==> src/rtl/pipe_ctrl_pkg.sv <==
// Shared definitions for the pipeline sequencer.
// Holds the controller state encoding, default sizing parameters and the
// load-use hazard helper.
package pipe_ctrl_pkg;

    typedef enum logic [1:0] {
        RUN       = 2'd0,
        DMEM_WAIT = 2'd1,
        HALT      = 2'd2
    } state_t;

    localparam int          DEFAULT_TIMEOUT = 64;
    localparam int          DEFAULT_CNT_W   = 32;
    localparam logic [4:0]  REG_ZERO        = 5'd0;

    // r0 is hard-wired to zero, so a load targeting it never creates a hazard.
    function automatic logic load_use_hit(
        input logic       mem_read,
        input logic [4:0] ex_rt,
        input logic [4:0] id_rs,
        input logic [4:0] id_rt
    );
        return mem_read && (ex_rt != REG_ZERO) && ((ex_rt == id_rs) || (ex_rt == id_rt));
    endfunction

endpackage

==> src/rtl/sat_counter.sv <==
// Saturating up-counter used for the stall/flush performance counters.
// Ports:
//   clk   - rising-edge clock
//   clr   - synchronous clear (wins over inc)
//   inc   - count one event this cycle
//   count - current value, sticks at all-ones
module sat_counter #(
    parameter int WIDTH = 32
) (
    input  logic             clk,
    input  logic             clr,
    input  logic             inc,
    output logic [WIDTH-1:0] count
);

    always_ff @(posedge clk) begin
        if (clr) begin
            count <= '0;
        end else if (inc && (count != '1)) begin
            count <= count + WIDTH'(1);
        end
    end

endmodule

==> src/rtl/pipeline_sequencer.sv <==
// Central pipeline control for the 5-stage core.
// Merges data-memory wait, taken-branch flush, load-use stall and
// instruction-fetch wait into one prioritised set of per-stage enables,
// and keeps a data-memory timeout watchdog plus stall/flush counters.
// Ports:
//   clk, reset                 - clock, synchronous active-high reset
//   ID_EX_MemRead/Register_Rt  - load in EX and its destination
//   IF_ID_Register_Rs/Rt       - source registers of the instruction in ID
//   EX_branch_taken            - taken branch/jump resolved in EX
//   MEM_mem_access             - load/store in MEM
//   dmem_ready, imem_ready     - memory completion / fetch valid
//   dmem_req                   - data memory request, held until ready
//   PC_write .. MEM_WB_Bubble  - per-stage write / flush / bubble controls
//   mem_error                  - sticky data-memory timeout fault
//   stall_cycles, flush_count  - saturating performance counters
module pipeline_sequencer
    import pipe_ctrl_pkg::*;
#(
    parameter int TIMEOUT = DEFAULT_TIMEOUT,
    parameter int CNT_W   = DEFAULT_CNT_W
) (
    input  logic             clk,
    input  logic             reset,
    input  logic             ID_EX_MemRead,
    input  logic [4:0]       ID_EX_Register_Rt,
    input  logic [4:0]       IF_ID_Register_Rs,
    input  logic [4:0]       IF_ID_Register_Rt,
    input  logic             EX_branch_taken,
    input  logic             MEM_mem_access,
    input  logic             dmem_ready,
    input  logic             imem_ready,
    output logic             dmem_req,
    output logic             PC_write,
    output logic             IF_ID_Write,
    output logic             IF_ID_Flush,
    output logic             ID_EX_Flush,
    output logic             EX_MEM_Write,
    output logic             MEM_WB_Bubble,
    output logic             mem_error,
    output logic [CNT_W-1:0] stall_cycles,
    output logic [CNT_W-1:0] flush_count
);

    localparam int              WD_W    = $clog2(TIMEOUT + 1);
    localparam logic [WD_W-1:0] WD_LAST = WD_W'(TIMEOUT - 1);

    state_t          state, state_nxt;
    logic [WD_W-1:0] watchdog;
    logic            load_use;
    logic            freeze;
    logic            branch_act;

    // Front-end rules (branch > load-use > fetch wait), shared by RUN and
    // the DMEM_WAIT release cycle.
    logic fe_pc_write, fe_if_id_write, fe_if_id_flush, fe_id_ex_flush, fe_branch;

    assign load_use = load_use_hit(ID_EX_MemRead, ID_EX_Register_Rt,
                                   IF_ID_Register_Rs, IF_ID_Register_Rt);

    always_comb begin
        fe_pc_write    = 1'b1;
        fe_if_id_write = 1'b1;
        fe_if_id_flush = 1'b0;
        fe_id_ex_flush = 1'b0;
        fe_branch      = 1'b0;
        if (EX_branch_taken) begin
            fe_if_id_flush = 1'b1;
            fe_id_ex_flush = 1'b1;
            fe_branch      = 1'b1;
        end else if (load_use) begin
            // The stalled instruction must stay in IF/ID, so no flush even
            // when the fetch is not valid.
            fe_pc_write    = 1'b0;
            fe_if_id_write = 1'b0;
            fe_id_ex_flush = 1'b1;
        end else if (!imem_ready) begin
            fe_pc_write    = 1'b0;
            fe_if_id_flush = 1'b1;
        end
    end

    always_comb begin
        state_nxt     = state;
        dmem_req      = 1'b0;
        PC_write      = 1'b1;
        IF_ID_Write   = 1'b1;
        IF_ID_Flush   = 1'b0;
        ID_EX_Flush   = 1'b0;
        EX_MEM_Write  = 1'b1;
        MEM_WB_Bubble = 1'b0;
        freeze        = 1'b0;
        branch_act    = 1'b0;
        if (reset) begin
            PC_write      = 1'b0;
            IF_ID_Write   = 1'b0;
            EX_MEM_Write  = 1'b0;
            IF_ID_Flush   = 1'b1;
            ID_EX_Flush   = 1'b1;
            MEM_WB_Bubble = 1'b1;
        end else begin
            case (state)
                RUN: begin
                    if (MEM_mem_access) begin
                        dmem_req = 1'b1;
                        if (!dmem_ready) begin
                            freeze    = 1'b1;
                            state_nxt = DMEM_WAIT;
                        end
                    end else begin
                        PC_write    = fe_pc_write;
                        IF_ID_Write = fe_if_id_write;
                        IF_ID_Flush = fe_if_id_flush;
                        ID_EX_Flush = fe_id_ex_flush;
                        branch_act  = fe_branch;
                    end
                end
                DMEM_WAIT: begin
                    dmem_req = 1'b1;
                    if (dmem_ready) begin
                        PC_write    = fe_pc_write;
                        IF_ID_Write = fe_if_id_write;
                        IF_ID_Flush = fe_if_id_flush;
                        ID_EX_Flush = fe_id_ex_flush;
                        branch_act  = fe_branch;
                        state_nxt   = RUN;
                    end else begin
                        freeze = 1'b1;
                        // This cycle is the TIMEOUT-th consecutive freeze.
                        if (watchdog >= WD_LAST) begin
                            state_nxt = HALT;
                        end
                    end
                end
                HALT: begin
                    PC_write      = 1'b0;
                    IF_ID_Write   = 1'b0;
                    EX_MEM_Write  = 1'b0;
                    IF_ID_Flush   = 1'b1;
                    ID_EX_Flush   = 1'b1;
                    MEM_WB_Bubble = 1'b1;
                end
                default: begin
                    state_nxt = RUN;
                end
            endcase
            if (freeze) begin
                PC_write      = 1'b0;
                IF_ID_Write   = 1'b0;
                EX_MEM_Write  = 1'b0;
                MEM_WB_Bubble = 1'b1;
            end
        end
    end

    // State, watchdog and fault register
    always_ff @(posedge clk) begin
        if (reset) begin
            state     <= RUN;
            watchdog  <= '0;
            mem_error <= 1'b0;
        end else begin
            state <= state_nxt;
            if (freeze) begin
                watchdog <= (state == RUN) ? WD_W'(1) : watchdog + WD_W'(1);
            end else begin
                watchdog <= '0;
            end
            if ((state == DMEM_WAIT) && (state_nxt == HALT)) begin
                mem_error <= 1'b1;
            end
        end
    end

    sat_counter #(.WIDTH(CNT_W)) u_stall_cnt (
        .clk   (clk),
        .clr   (reset),
        .inc   (!reset && (state != HALT) && !PC_write),
        .count (stall_cycles)
    );

    sat_counter #(.WIDTH(CNT_W)) u_flush_cnt (
        .clk   (clk),
        .clr   (reset),
        .inc   (branch_act),
        .count (flush_count)
    );

endmodule

==> config.mk <==
export PLATFORM = ihp-sg13g2
export DESIGN_NAME = pipeline_sequencer
export DESIGN_NICKNAME = d
export VERILOG_FILES = /design/src/rtl/pipe_ctrl_pkg.sv /design/src/rtl/sat_counter.sv /design/src/rtl/pipeline_sequencer.sv
export SDC_FILE = /design/constraint.sdc
export NUM_CORES = 1
export LEC_CHECK = 0
export ABC_AREA = 1
export BUFFER_PORTS_ARGS = -buffer_cell sg13g2_buf_2
export CORE_UTILIZATION = 60
export DETAILED_ROUTE_END_ITERATION = 7
export GPL_ROUTABILITY_DRIVEN = 0
export PLACE_DENSITY_LB_ADDON = 0.12
export SLEW_MARGIN = 10
export SYNTH_ARGS = -nofsm -noshare
export SYNTH_HDL_FRONTEND = slang
export SYNTH_SLANG_ARGS = --single-unit
==> constraint.sdc <==
create_clock -name clk -period 2.8 [get_ports clk]
set_clock_uncertainty 0.15 [all_clocks]
set_input_delay 0.56 -clock clk [delete_from_list [all_inputs] [get_ports clk]]
set_output_delay 0.56 -clock clk [all_outputs]
set_load 0.01 [all_outputs]
==> impl_metrics.yaml <==
logic_synthesis:
  yosysTopAreaCell: "sg13g2_dfrbpq_1"
  postSynthAreaPerCell_sq_um: 13.62
  netlist_top_cells_area: "sg13g2_dfrbpq_1 (49%), sg13g2_nand2_1 (9.5%), sg13g2_nor2_1 (8.1%)"
  post_synth_num_cell_types: 24
  post-synth-top-area-fraction: 0.4857
  syn_inst: 548
  synth_seq_area_share: 0.4857
  synth.cell_area_sq_um: 7464
  synth-warning-count: 1
  ys_ff_latch: 74
clock_network:
  cts_resized: 0
  cts_root_buffer: "sg13g2_buf_4"
  cts_setup_buffers: 0
  hold_fix_buffers_cts: 0
  cts_sinks: 74
  clkLatencyLatePin_ns: 0.33
  cts-buffers-inserted: 17
  maximum_clock_path_buffer_count: 2
  ctsHtreeMaxLevel: 4
  path_clk_slew_ns: 0.03
  cts_tree: "built"
global_routing:
  antenna_found_initial: 0
  grt_first_pass_wirelength_microns: 23970
  grt_max_degree: 17
  first_global_vias: 3925
  groute.usage.overall: 0.09638
  grt_overflow_total: 0
floorplan:
  io-pin-count: 94
  fp-row-count: 29
  core_area_sq_um: 12150
  fp.dieH_microns: 146.5
  die-area_sq_um: 21470
  taps: 0
  die_w_microns: 146.5
  initial_utilization: 0.6141
setup_path:
  critical_path.max_fanout: 8
  worst-endpoint-arrival_ns: 2.38
  worstSetupPathType: "reg -> reg"
  worstPathCellList: "nand2_2 > nor3_2 > nand4_1 > nor3_2 > nand4_1 > nor3_2 > nand4_1 > nand2_2 > inv_2 > buf_1 > a21oi_1 > nor2_1"
  critical_path.reg2reg.startpoint: "u_stall_cnt.count[0]"
  start_kind: "flop"
  critPathRequiredTime_ns: 2.86
  timing.reg2reg.setup_slack_ns: 0.48
  timing.critical_path.to_type: "flop"
  crit-reg2reg-capture: "u_stall_cnt.count[20]"
  timing.reg2reg.worst_path_depth: 12
  slowest_cell_on_the_critical_path: "sg13g2_nand4_1"
  timing.critical_path.slowest_cell_delay_ns: 0.23
cells_and_area:
  area_growth_pct: 24.65
  fillerInstances: 586
  number_of_nets_in_the_layout: 762
  instances_no_fill: 744
  total_inserted_antenna_cells: 0
  cell_area_after_layout_sq_um: 9304
  layout-drive-gt1-share: 0.1694
drt:
  via_density_per_instance: 5.370
  detail_route.first_pass.iterations: 4
  wirelength_microns: 14570
  routedLengthmetal2_microns: 8361
  final_antenna_net_count: 0
  drc: 0
  avgRoutedWirePerCell_microns: 19.58
  detailroute.via_count: 3995
  drt_first_iter_violations: 240
  metal3_wirelength_microns: 5403
  wl_metal4_microns: 805
timing:
  maxClockFrequency_mhz: 430.8
  final_max_slew_viol_count: 0
  grt_setup_unrepaired: "false"
  post-route-min-period_ns: 2.321
  fin_setup_tns_ns: 0
  relative_max_transition_margin: 0.9040
  final.hold.worst_slack_ns: 0.1204
  final_min_period_over_clock_period: 0.8291
  timing.final.hold_violations: 0
  worst_slew_pin_slew_ns: 0.2407
  setup_violations: 0
  drv_fanout: 1
pwr:
  power_density_nw_per_um2: 244.2
  p_leak_nw: 217.3
  max-vdd-ir-drop_mv: 4.487
  p_total_mw: 2.272
worst_hold_path:
  hold_path_depth: 1
  holdCritPathClass: "reg -> reg"
  hold_path_end: "watchdog[6]"
  startpoint_of_the_most_critical_hold_path: "watchdog[6]"
job:
  max_cap_viols: 0
placed_design:
  place_inst: 721
  placement.io_buffers: 93
  place_area_sq_um: 8880
  place.detailed.hpwl_microns: 11890
status:
  violations: "fanout limit"
  status: "complete, but fails checks"
metal layers:
layer,track usage,share of wire
Metal4,0.006025,0.055
Metal3,0.1240,0.37
Metal5,0,0
Metal2,0.2754,0.57
cells in the final DEF (no fill, tap or decap):
master / count
sg13g2_a21oi_1: 56
sg13g2_and2_1: 5
sg13g2_and3_1: 1
sg13g2_buf_1: 21
sg13g2_buf_2: 94
sg13g2_buf_4: 2
sg13g2_buf_8: 17
sg13g2_dfrbpq_1: 74
sg13g2_inv_1: 90
sg13g2_inv_2: 2
sg13g2_nand2_1: 98
sg13g2_nand2_2: 3
sg13g2_nand2b_1: 9
sg13g2_nand3_1: 22
sg13g2_nand3b_1: 2
sg13g2_nand4_1: 18
sg13g2_nor2_1: 83
sg13g2_nor2b_1: 12
sg13g2_nor3_1: 12
sg13g2_nor3_2: 8
sg13g2_nor4_1: 1
sg13g2_o21ai_1: 28
sg13g2_tiehi: 74
sg13g2_xnor2_1: 9
sg13g2_xor2_1: 3
cell type report:
class	instances	area [sq um]	share of cell area
repair buffers	117	1043	0.1121
tie cells	74	537.1	0.05772
multi-input cells	370	3202	0.3442
flip-flops and latches	74	3625	0.3896
inverters	86	471.7	0.05070
clock buffers	17	391.9	0.04212
clock inverters	6	32.66	0.003510
kinds of logic (layout without fill, tap and decap cells):
family | after synthesis | count (layout) | synth area share
compound gates | 84 | 84 | 0.1021
xor+xnor | 12 | 12 | 0.02333
buf+inv | 103 | 226 | 0.08435
flops | 74 | 74 | 0.4857
other cells | 1 | 74 | 0.0009723
simple gates | 274 | 274 | 0.3036
power breakdown:
part           switching (mW)  internal (mW)
Sequential            0.00394           1.44
Combinational          0.0762         0.0405
Clock                   0.279          0.436
synthesized netlist by cell type:
master,number
sg13g2_nand2_1,98
sg13g2_nand2b_1,9
sg13g2_xor2_1,3
sg13g2_buf_1,10
sg13g2_nand2_2,3
sg13g2_buf_4,4
sg13g2_nand3b_1,2
sg13g2_and2_1,5
sg13g2_xnor2_1,9
sg13g2_o21ai_1,28
sg13g2_nor4_1,1
sg13g2_nor2_1,83
sg13g2_dfrbpq_1,74
sg13g2_nand4_1,18
sg13g2_inv_1,84
sg13g2_buf_2,3
sg13g2_tiehi,1
sg13g2_a21oi_1,56
sg13g2_nand3_1,22
sg13g2_inv_2,2
sg13g2_and3_1,1
sg13g2_nor2b_1,12
sg13g2_nor3_2,8
sg13g2_nor3_1,12
through the flow:
| step | util | worst slack, ns |
|---|---|---|
| 6_report | 0.7655 | 0.4786 |
| 5_1_grt | 0.7655 | 0.2316 |
| 4_1_cts | 0.7655 | 0.4861 |
| 3_5_place_dp | 0.7306 | 0.4060 |
| 3_3_place_gp | 0.7306 | 0.5565 |
| 2_1_floorplan | - | 0.8208 |
worst max-delay path by stage:
stage | startpoint | endpoint | slack, ns | cells past startpoint
final | u_stall_cnt.count[0] | u_stall_cnt.count[20] | 0.48 | 12
after global routing | u_flush_cnt.count[1] | u_flush_cnt.count[5] | 0.23 | 13
after CTS | u_stall_cnt.count[0] | u_stall_cnt.count[20] | 0.49 | 12
after detailed placement | ID_EX_Register_Rt[1] | u_stall_cnt.count[26] | 0.41 | 18
after global placement | ID_EX_Register_Rt[3] | u_stall_cnt.count[26] | 0.56 | 18
after floorplan | ID_EX_Register_Rt[3] | u_stall_cnt.count[22] | 0.82 | 15
critical path, delay by kind of cell (launching register included):
family | cells | cell delay (ns)
simple gates | 9 | 1.48
buf+inv | 2 | 0.24
flops | 1 | 0.22
compound gates | 1 | 0.11
registers in the layout, summed over array words and instances (netlist names):
register and cells:
mem_error 1, state 2, u_flush_cnt.count 32, u_stall_cnt.count 32, watchdog 7
(Power assumes the default switching activity.)
